==> src/rtl/iobus_port_ctrl.sv <==
// MCU I/O bus port block: output registers, input ports and a
// pixel-write window feeding a FIFO toward the display consumer.
module iobus_port_ctrl #(
  parameter int          N_OUT      = 4,
  parameter int          N_IN       = 4,
  parameter logic [31:0] OUT_BASE   = 32'h1100C000,
  parameter logic [31:0] IN_BASE    = 32'h11008000,
  parameter logic [31:0] GPU_BASE   = 32'h1100E000,
  parameter int          FIFO_DEPTH = 8,
  parameter int          PX_ADDR_W  = 15,
  parameter int          PX_DATA_W  = 8
) (
  input  logic                  clk,
  input  logic                  RST_N,
  input  logic [31:0]           iobus_addr,
  input  logic [31:0]           iobus_out,
  input  logic                  iobus_wr,
  output logic [31:0]           iobus_in,
  input  logic [N_IN*32-1:0]    in_ports,
  output logic [N_OUT*32-1:0]   out_regs,
  output logic [N_OUT-1:0]      out_wr_stb,
  output logic                  px_valid,
  output logic [PX_ADDR_W-1:0]  px_addr,
  output logic [PX_DATA_W-1:0]  px_data,
  input  logic                  px_ready
);

  localparam int AW = (FIFO_DEPTH > 1) ? $clog2(FIFO_DEPTH) : 1;
  localparam int LW = $clog2(FIFO_DEPTH + 1);

  logic [PX_ADDR_W-1:0] mem_a [FIFO_DEPTH];
  logic [PX_DATA_W-1:0] mem_d [FIFO_DEPTH];
  logic [AW-1:0]        wp;
  logic [AW-1:0]        rp;
  logic [LW-1:0]        level;
  logic [PX_ADDR_W-1:0] pa;
  logic                 autoinc;
  logic                 ovf;
  logic [N_OUT-1:0]     out_hit;
  logic                 wr_pa;
  logic                 wr_px;
  logic                 wr_st;
  logic                 wr_ai;
  logic                 full;
  logic                 empty;
  logic                 pop;
  logic                 push_acc;
  logic [31:0]          status;

  assign wr_pa = iobus_wr && (iobus_addr == GPU_BASE);
  assign wr_px = iobus_wr && (iobus_addr == GPU_BASE + 32'd4);
  assign wr_st = iobus_wr && (iobus_addr == GPU_BASE + 32'd8);
  assign wr_ai = iobus_wr && (iobus_addr == GPU_BASE + 32'd12);

  always_comb begin
    out_hit = '0;
    for (int k = 0; k < N_OUT; k++)
      out_hit[k] = iobus_wr &&
        (iobus_addr == OUT_BASE + 32'(4 * k));
  end

  assign full     = (level == LW'(FIFO_DEPTH));
  assign empty    = (level == '0);
  assign pop      = px_valid && px_ready;
  // A full FIFO still accepts a push when a slot frees on the same edge
  assign push_acc = wr_px && (!full || pop);

  assign px_valid = !empty;
  assign px_addr  = mem_a[rp];
  assign px_data  = mem_d[rp];

  always_ff @(posedge clk) begin
    if (!RST_N) begin
      out_regs   <= '0;
      out_wr_stb <= '0;
      pa         <= '0;
      autoinc    <= 1'b0;
      ovf        <= 1'b0;
      wp         <= '0;
      rp         <= '0;
      level      <= '0;
    end else begin
      out_wr_stb <= out_hit;
      for (int k = 0; k < N_OUT; k++)
        if (out_hit[k])
          out_regs[32*k +: 32] <= iobus_out;
      if (wr_pa)
        pa <= iobus_out[PX_ADDR_W-1:0];
      else if (push_acc && autoinc)
        pa <= pa + PX_ADDR_W'(1);
      if (wr_ai)
        autoinc <= iobus_out[0];
      if (wr_px && full && !pop)
        ovf <= 1'b1;
      else if (wr_st && iobus_out[2])
        ovf <= 1'b0;
      if (push_acc)
        wp <= wp + AW'(1);
      if (pop)
        rp <= rp + AW'(1);
      case ({push_acc, pop})
        2'b10:   level <= level + LW'(1);
        2'b01:   level <= level - LW'(1);
        default: level <= level;
      endcase
    end
  end

  always_ff @(posedge clk) begin
    if (RST_N && push_acc) begin
      mem_a[wp] <= pa;
      mem_d[wp] <= iobus_out[PX_DATA_W-1:0];
    end
  end

  always_comb begin
    status         = '0;
    status[0]      = full;
    status[1]      = empty;
    status[2]      = ovf;
    status[8 +: LW] = level;
  end

  always_comb begin
    iobus_in = '0;
    for (int k = 0; k < N_IN; k++)
      if (iobus_addr == IN_BASE + 32'(4 * k))
        iobus_in = in_ports[32*k +: 32];
    for (int k = 0; k < N_OUT; k++)
      if (iobus_addr == OUT_BASE + 32'(4 * k))
        iobus_in = out_regs[32*k +: 32];
    if (iobus_addr == GPU_BASE + 32'd8)
      iobus_in = status;
    if (iobus_addr == GPU_BASE + 32'd12)
      iobus_in = {31'b0, autoinc};
  end

endmodule

==> config.mk <==
export PLATFORM = ihp-sg13g2
export DESIGN_NAME = iobus_port_ctrl
export DESIGN_NICKNAME = d
export VERILOG_FILES = /design/src/rtl/iobus_port_ctrl.sv
export SDC_FILE = /design/constraint.sdc
export NUM_CORES = 1
export LEC_CHECK = 0
export BUFFER_PORTS_ARGS = -buffer_cell sg13g2_buf_4
export CORE_ASPECT_RATIO = 1.25
export CORE_MARGIN = 20
export CORE_UTILIZATION = 27
export CTS_CLUSTER_SIZE = 5
export DETAILED_ROUTE_END_ITERATION = 12
export GPL_TIMING_DRIVEN = 0
export SYNTH_ARGS = -nofsm -noshare
export SYNTH_HDL_FRONTEND = slang
export SYNTH_SLANG_ARGS = --single-unit
export TNS_END_PERCENT = 30
==> constraint.sdc <==
create_clock -name clk -period 4.9 [get_ports clk]
set_clock_uncertainty 0.05 [all_clocks]
set_input_delay 0.735 -clock clk [delete_from_list [all_inputs] [get_ports clk]]
set_output_delay 0.735 -clock clk [all_outputs]
set_load 0.05 [all_outputs]
==> summary.txt, run 1 <==
clock latency on the worst-skew pair = 0.33 ns
drt pass-1 iters = 5
Site Rows = 104
CTS Root Buffer Type = buf_16
H-tree depth = 4
initial antenna violation count = 4
Avg WL per Cell = 43.05 um
post-CTS sizing = 0
Startpoint Class = input pin
Max rail drop VDD = 8.071 mV
Worst Path Max Fanout = 8
fmax = 256.6 MHz
setup ws final = 1.002 ns
DP HPWL = 91930 um
final setup fails = 0
Worst Setup Path Type = input pin to output pin
Synth Cell Area = 34000 um2
RR Endpoint = mem_a[5][6]$_DFFE_PP_
period utilization = 79.55%
Hold Vio Cnt, Final = 0
routed wire length = 110100 um
pins over their fanout limit = 1
well tap count = 0
first-pass GRT wire length = 150400 um
Total GRT Usage = 9.117%
Slew Limit Fails = 0
Crit path largest cell delay = 0.29 ns
share of cells above drive strength 1 = 23.89%
die area = 156100 um2
top cells by count, synth = 346 x dfrbpq_1, 227 x mux2_1, 160 x a21oi_1, 137 x nand2b_1, 131 x nand2_1
min-delay worst type = flop to flop
CTS Buf Count = 87
# diodes = 0
Final TNS setup = 0 ns
violated checks = fanout limit
IO Pins = 384
Worst Hold Depth = 1
postcts setup bufs = 0
Max-Cap Viols = 0
register area share after synthesis = 49.85%
cells on worst reg2reg path = 10
DRT iter0 DRCs = 861
number of global-route vias before repair = 16.18k
vias = 15.25k
Die Wd = 357.4 um
CTS tree = done
Starting Density = 27.30%
r2r setup slk = 2.97 ns
Place WS = 1.054 ns
CORE AREA = 124500 um2
Synth top area share = 49.85%
Req. time, crit path = 4.12 ns
synthesized flop and latch total = 346
Layout fillers = 7599
CTS clk-pin slew, worst paths = 0.02 ns
Critical Path Most Common Cell = buf_1
CTS sink cnt = 346
worst-margin pin slew = 0.6059 ns
synth top area cells = dfrbpq_1 50%, mux2_1 12%, mux4_1 10%
Synth Instances = 1621
drc violations = 0
PortBufs = 364
FF/Latch Area = 16950 um2
Final Net Count = 2744
Syn Area/Cell = 20.98 um2
min cycle time layout = 3.898 ns
global placement routability congestion = 0.6535
final antenna-violating net count = 0
unrepaired setup endpoints after global routing = false
crit end category = output pin
most frequent cell after synthesis = dfrbpq_1
WHS Endpoint = mem_a[1][4]$_DFFE_PP_
PwrDens = 174.0 nW/um2
GR Overflow Total = 0
Multi-input gate area = 14710 um2
Most used DFF post-synth = dfrbpq_1
reg2reg start = level[0]$_SDFFE_PN0P_
YS warnings = 1
Die H = 436.8 um
Crit-path slowest cell = buf_1
Pleak = 5196 nW
count of cell types in the netlist = 37
Worst EP arrival = 3.11 ns
via density per instance = 5.962
hold_sp = mem_a[1][4]$_DFFE_PP_
largest net degree at the start of global routing = 17
Hold Buf Count CTS = 0
CTS Buffer Depth = 3
CP cell instances = buf_1 > buf_2 > buf_1 > buf_2 > buf_1 > buf_2 > buf_1 > buf_1 > buf_1 > nand4_1 > o21ai_1 > buf_4
Slew HR = 75.84%
status = finished, violations left
Yosys top cell by area = dfrbpq_1
Area growth syn-to-layout = 38.68%
==> report_power, final <==
group	switching (mW)	internal (mW)
Sequential	0.000755	3.84
Clock	1.12	2.88
Combinational	0.195	0.166
Total	1.32	6.88
==> metal layers <==
layer | global-route usage, % | vias to the layer above | part of all wire, % | wire, um
Metal1 | - | 7609 | - | -
Metal2 | 19.88 | 7152 | 46 | 50550
Metal5 | 0.06569 | - | 0.40 | 441
Metal3 | 16.43 | 466 | 50 | 54940
Metal4 | 0.3848 | 24 | 3.8 | 4190
==> cell type report <==
| type | count | area share, % |
|---|---|---|
| sequential | 346 | 35.94 |
| clock inverter | 1 | 0.01154 |
| multi-input combinational | 1076 | 31.20 |
| inverter | 12 | 0.1385 |
| timing repair buffer | 493 | 13.19 |
| buffer | 186 | 4.806 |
| clock buffer | 98 | 9.381 |
| tie | 346 | 5.325 |
==> state kept, by name, summed over array words and instances, names as in the netlist, named ones only <==
| signal | cells |
|---|---|
| autoinc | 1 |
| level | 4 |
| mem_a | 120 |
| mem_d | 64 |
| out_regs | 128 |
| out_wr_stb | 4 |
| ovf | 1 |
| pa | 15 |
| rp | 3 |
| wp | 3 |
==> placed cells by master, fill, tap and decap left out, drive strengths merged <==
master	Yosys	routed
nand3b	2	2
o21ai	28	28
a221oi	7	7
nand2b	137	137
or4	2	2
or2	3	3
a22oi	32	32
and4	4	4
mux4	89	89
or3	1	1
nor4	15	15
nand2	161	161
dfrbpq	346	346
and3	5	5
xnor2	2	2
nor2b	14	14
a21oi	186	186
and2	30	30
nor2	58	58
a21o	1	1
nor3	23	23
nand4	14	14
inv	12	13
mux2	227	227
buf	186	777
xor2	12	12
tiehi	1	346
nand3	23	23
==> cell families (layout without fill, tap and decap cells) <==
family	count (synthesis)	after routing	synth area share, %
other	1	346	0.02134
AO/OA/AOI/OAI	254	254	7.483
flip-flops	346	346	49.85
AND/OR/NAND/NOR	492	492	13.11
multiplexers	316	316	22.09
XOR/XNOR	14	14	0.5976
buffers and inverters	198	790	6.857
==> worst max-delay path by stage <==
stage                   start           end  slack, ns  cells past startpoint
4_1_cts        iobus_addr[14]  iobus_in[10]       1.05                     12
5_1_grt        iobus_addr[14]  iobus_in[10]       0.88                     12
6_report       iobus_addr[14]  iobus_in[10]       1.00                     12
3_3_place_gp    iobus_addr[2]   iobus_in[1]       1.51                      9
3_5_place_dp   iobus_addr[14]  iobus_in[10]       1.05                     12
2_1_floorplan   iobus_addr[2]  iobus_in[26]       2.13                      6
==> worst max-delay path: cells and delay by family <==
family,cells,cell delay (ns)
AOI/OAI and AO/OA,1,0.08
buffers and inverters,10,2.10
and+or+nand+nor,1,0.19
==> stage by stage <==
stage | power, mW | hold WS [ns] | utilization [%] | cells | area [um2]
3_3_place_gp | 4.195 | 0.2448 | 33.56 | 2330 | 41790
2_1_floorplan | 4.042 | 0.2324 | - | 1966 | 36510
3_5_place_dp | 4.217 | 0.2594 | 34.31 | 2459 | 42730
4_1_cts | 8.202 | 0.2654 | 37.86 | 2558 | 47160
5_1_grt | 8.353 | 0.2724 | 37.86 | 2558 | 47160
6_report | 8.204 | 0.2622 | 37.86 | 2558 | 47160
(Power assumes the default switching activity.)
==> run 2, diff against run 1 <==
==> constraint.sdc (replaced) <==
create_clock -name clk -period 3.19 [get_ports clk]
set_clock_uncertainty 0.05 [all_clocks]
set_input_delay 0.4785 -clock clk [delete_from_list [all_inputs] [get_ports clk]]
set_output_delay 0.4785 -clock clk [all_outputs]
set_load 0.05 [all_outputs]
==> run 2 against run 1 <==
Against the previous run: the run still ends with fanout limit unresolved; power up 54%; flip-flop and latch count unchanged; first-iteration DRC count up 2.8%.
==> summary.txt, run 2 (synthesis gave the netlist of run 1 again) <==
status = finished, violations left
violated checks = fanout limit
period utilization = 96.58%
well tap count = 0
unrepaired setup endpoints after global routing = false
post-CTS sizing = 4
Power Total = 12.60 mW
final setup fails = 0
Avg WL per Cell = 43.11 um
Area growth syn-to-layout = 38.71%
IO Pins = 384
CTS sink cnt = 346
final antenna-violating net count = 0
GR Overflow Total = 0
first-pass GRT wire length = 150400 um
Slew Limit Fails = 0
vias = 15.33k
top flop regs = out_regs (128), mem_a (120), mem_d (64)
drc violations = 0
global placement routability congestion = 0.6535
# diodes = 0
drt pass-1 iters = 5
Worst Path Max Fanout = 8
Largest Register = out_regs
DP Area = 42730 um2
Final TNS setup = 0 ns
largest net degree at the start of global routing = 17
Worst Setup Path Type = input pin to output pin
Largest delay share family, worst path = buffers and inverters
commonest non-fill, non-tap cell in the layout = buf_4
Hold Slack = 0.2622 ns
initial antenna violation count = 4
Slew HR = 78.44%
Die H = 436.8 um
Hold Buf Count CTS = 0
CP cell instances = buf_4 > buf_1 > buf_1 > buf_2 > buf_1 > buf_1 > buf_1 > mux4_1 > nand2_1 > a21oi_1 > buf_4
min cycle time layout = 3.081 ns
Multi-input gate area = 14710 um2
worst-margin pin slew = 0.5405 ns
Final Net Count = 2744
WP buf/inv = 8
Crit path largest cell delay = 0.36 ns
CTS tree = done
PwrDens = 267.2 nW/um2
CTS clk-pin slew, worst paths = 0.02 ns
setup ws final = 0.1090 ns
Req. time, crit path = 2.66 ns
via density per instance = 5.994
Layout fillers = 7598
Place WS = -0.1428 ns
Worst EP arrival = 2.55 ns
die area = 156100 um2
Die Wd = 357.4 um
CTS Root Buffer Type = buf_16
Crit-path slowest cell = buf_1
DRT iter0 DRCs = 885
share of cells above drive strength 1 = 24.12%
crit end category = output pin
CORE AREA = 124500 um2
CTS Buf Count = 87
postcts setup bufs = 0
Final Instance Area = 47170 um2
max FFs per register = 128
Startpoint Class = input pin
Pleak = 5196 nW
clock latency on the worst-skew pair = 0.33 ns
pins over their fanout limit = 1
most frequent cells in the layout = 378 x buf_4, 346 x dfrbpq_1, 346 x tiehi
Site Rows = 104
H-tree depth = 4
DP HPWL = 91930 um
min-delay worst type = flop to flop
CTS Buffer Depth = 3
fmax = 324.6 MHz
routed wire length = 110300 um
Critical Path Most Common Cell = buf_1
Max rail drop VDD = 3.398 mV
Hold Vio Cnt, Final = 0
FF/Latch Area = 16950 um2
Starting Density = 27.30%
PortBufs = 364
number of global-route vias before repair = 16.18k
Total GRT Usage = 9.116%
Max-Cap Viols = 0
-- run 2: cell count changes in the layout (fill, tap and decap cells not counted) --
| cell | delta |
|---|---|
| buf_1 | -6 |
| buf_2 | +6 |
-- run 2: report_power, final --
part	total [mW]	switching, mW	internal [mW]
Sequential	5.89	0.00114	5.89
Clock	6.16	1.73	4.42
Combinational	0.553	0.298	0.254
Total	12.6	2.03	10.6
-- run 2: through the flow --
stage          cells  util, %
2_1_floorplan   1966        -
3_3_place_gp    2330    33.56
3_5_place_dp    2459    34.31
4_1_cts         2558    37.87
5_1_grt         2558    37.87
6_report        2558    37.87
-- run 2: worst paths after layout --
kind	slack, ns	end	start	cells past startpoint
setup / recovery	0.11	iobus_in[18]	iobus_addr[2]	11
hold / removal	0.26	mem_a[1][4]$_DFFE_PP_	mem_a[1][4]$_DFFE_PP_	1
setup reg to reg	1.26	mem_d[5][2]$_DFFE_PP_	level[0]$_SDFFE_PN0P_	10
hold reg to reg	0.26	mem_a[1][4]$_DFFE_PP_	mem_a[1][4]$_DFFE_PP_	1
-- run 2: layout make-up --
type | instances | share of cell area (%)
Buffer | 186 | 4.805
Clock buffer | 98 | 9.378
Clock inverter | 1 | 0.01154
Inverter | 12 | 0.1385
Multi-Input combinational cell | 1076 | 31.20
Sequential cell | 346 | 35.94
Tie cell | 346 | 5.324
Timing Repair Buffer | 493 | 13.21
-- run 2: metal layers --
layer | track usage [%] | wire [um] | vias up
Metal1 | - | - | 7608
Metal4 | 0.3848 | 4286 | 30
Metal2 | 19.88 | 50590 | 7193
Metal5 | 0.06569 | 350 | -
Metal3 | 16.42 | 55040 | 501
==> run 3, diff against run 2 <==
==> constraint.sdc (replaced) <==
create_clock -name clk -period 2.97 [get_ports clk]
set_clock_uncertainty 0.05 [all_clocks]
set_input_delay 0.4455 -clock clk [delete_from_list [all_inputs] [get_ports clk]]
set_output_delay 0.4455 -clock clk [all_outputs]
set_load 0.05 [all_outputs]
==> run 3 against run 2 <==
Against the previous run: the run still ends with fanout limit unresolved; first-iteration DRC count fell by 2.7%; routed wire length about the same; flip-flop and latch count unchanged; worst setup slack lost 0.018 ns; register-to-register slack got worse by 0.25 ns; non-clock buffer count unchanged; power increased by 7.4%; clock power grew 7.5%; sequential power grew 7.5%; global-route usage barely moved; worst hold slack worse by 0.020 ns; die area is the same; largest power group unchanged.
==> summary.txt, run 3 (synthesis gave the netlist of run 1 again) <==
status = finished, violations left
violated checks = fanout limit
CTS sink cnt = 346
PortBufs = 364
H-tree depth = 4
Max rail drop VDD = 3.651 mV
Pleak = 5195 nW
final setup fails = 0
Hold Vio Cnt, Final = 0
reg2reg start = level[2]$_SDFFE_PN0P_
pins over their fanout limit = 1
cells on worst reg2reg path = 10
share of cells above drive strength 1 = 24.51%
Place WS = -0.2968 ns
Max-Cap Viols = 0
final antenna-violating net count = 0
routed wire length = 110200 um
Final Instance Area = 47190 um2
Avg WL per Cell = 43.08 um
crit end category = output pin
postcts setup bufs = 0
DP HPWL = 91930 um
Starting Density = 27.30%
max FFs per register = 128
Die Wd = 357.4 um
GR Overflow Total = 0
Hold Slack = 0.2422 ns
Total GRT Usage = 9.129%
period utilization = 96.92%
Crit path largest cell delay = 0.28 ns
Metal4 WL = 4099 um
die area = 156100 um2
vias = 15.35k
Worst Path Max Fanout = 8
Slew Limit Fails = 0
Metal2 wire length = 50810 um
Site Rows = 104
global placement routability congestion = 0.6535
Power Total = 13.54 mW
Final TNS setup = 0 ns
final core occ = 37.89%
most frequent cells in the layout = 378 x buf_4, 346 x dfrbpq_1, 346 x tiehi
drt pass-1 iters = 5
commonest non-fill, non-tap cell in the layout = buf_4
Worst Hold Depth = 3
CORE AREA = 124500 um2
Worst EP arrival = 2.38 ns
CP cell instances = buf_4 > buf_2 > buf_1 > buf_1 > buf_2 > buf_1 > buf_2 > o21ai_1 > a22oi_1 > a21oi_1 > buf_4
Final Net Count = 2744
Largest delay share family, worst path = buffers and inverters
Largest Register = out_regs
CTS Buffer Depth = 3
CTS tree = done
Worst Setup Path Type = input pin to output pin
Req. time, crit path = 2.47 ns
worst-margin pin slew = 0.5229 ns
unrepaired setup endpoints after global routing = true
r2r setup slk = 1.01 ns
Metal3 Routed Length = 54960 um
CTS clk-pin slew, worst paths = 0.02 ns
Hold Buf Count CTS = 0
via density per instance = 5.999
well tap count = 0
hold_sp = iobus_out[29]
Area growth syn-to-layout = 38.78%
WP buf/inv = 8
Slew HR = 79.15%
largest net degree at the start of global routing = 17
top flop regs = out_regs (128), mem_a (120), mem_d (64)
drc violations = 0
CTS Buf Count = 87
Crit-path slowest cell = buf_2
number of global-route vias before repair = 16.18k
CTS Root Buffer Type = buf_16
dpl cells = 2459
first-pass GRT wire length = 150700 um
setup ws final = 0.09143 ns
IO Pins = 384
initial antenna violation count = 4
PwrDens = 286.9 nW/um2
RR Endpoint = mem_a[5][6]$_DFFE_PP_
clock latency on the worst-skew pair = 0.33 ns
min cycle time layout = 2.879 ns
Final Non-Filler Cells = 2559
DP Area = 42730 um2
fmax = 347.4 MHz
min-delay worst type = input pin to flop
DRT iter0 DRCs = 861
Startpoint Class = input pin
Die H = 436.8 um
WHS Endpoint = out_regs[125]$_SDFFE_PN0P_
## run 3: cell count changes in the layout (fill, tap and decap cells not counted), sizes merged
cell,change
antennanp,+1
## run 3: where the power goes
part | internal [mW] | switching, mW | total [mW]
logic | 0.274 | 0.320 | 0.594
registers | 6.33 | 0.00125 | 6.33
clock network | 4.75 | 1.86 | 6.62
## run 3: worst max-delay path by stage
stage,cells after the start,to,from
2_1_floorplan,6,iobus_in[26],iobus_addr[2]
3_3_place_gp,9,iobus_in[1],iobus_addr[2]
3_5_place_dp,12,iobus_in[10],iobus_addr[14]
4_1_cts,12,iobus_in[5],iobus_addr[10]
5_1_grt,11,iobus_in[11],iobus_addr[3]
6_report,11,iobus_in[11],iobus_addr[3]
## run 3: area by class of cell
cell class	count	area, um2
fill	7596	77350
sequential	346	16950
multi-input combinational	1076	14710
timing repair buffer	493	6249
clock buffer	98	4424
tie	346	2511
buffer	186	2266
inverter	12	65.32
clock inverter	1	5.443
antenna	1	5.443
## run 3: worst min-delay path, delay by kind of cell
kind                   cells  cell delay [ns]
AO/OA/AOI/OAI              1             0.04
buffers and inverters      1             0.07
AND/OR/NAND/NOR            1             0.03
## run 3: metal layers
metal | part of all wire, % | GRT usage (%) | up-vias
Metal1 | - | - | 7609
Metal2 | 46 | 19.92 | 7235
Metal3 | 50 | 16.41 | 484
Metal4 | 3.7 | 0.4173 | 24
Metal5 | 0.34 | 0.06569 | -
## run 3: repair_timing
action / CTS / global route
pin swaps: 0 / 0
gates cloned: 0 / 0
setup endpoints to repair: 17 / 31
resized for setup: 9 / 7
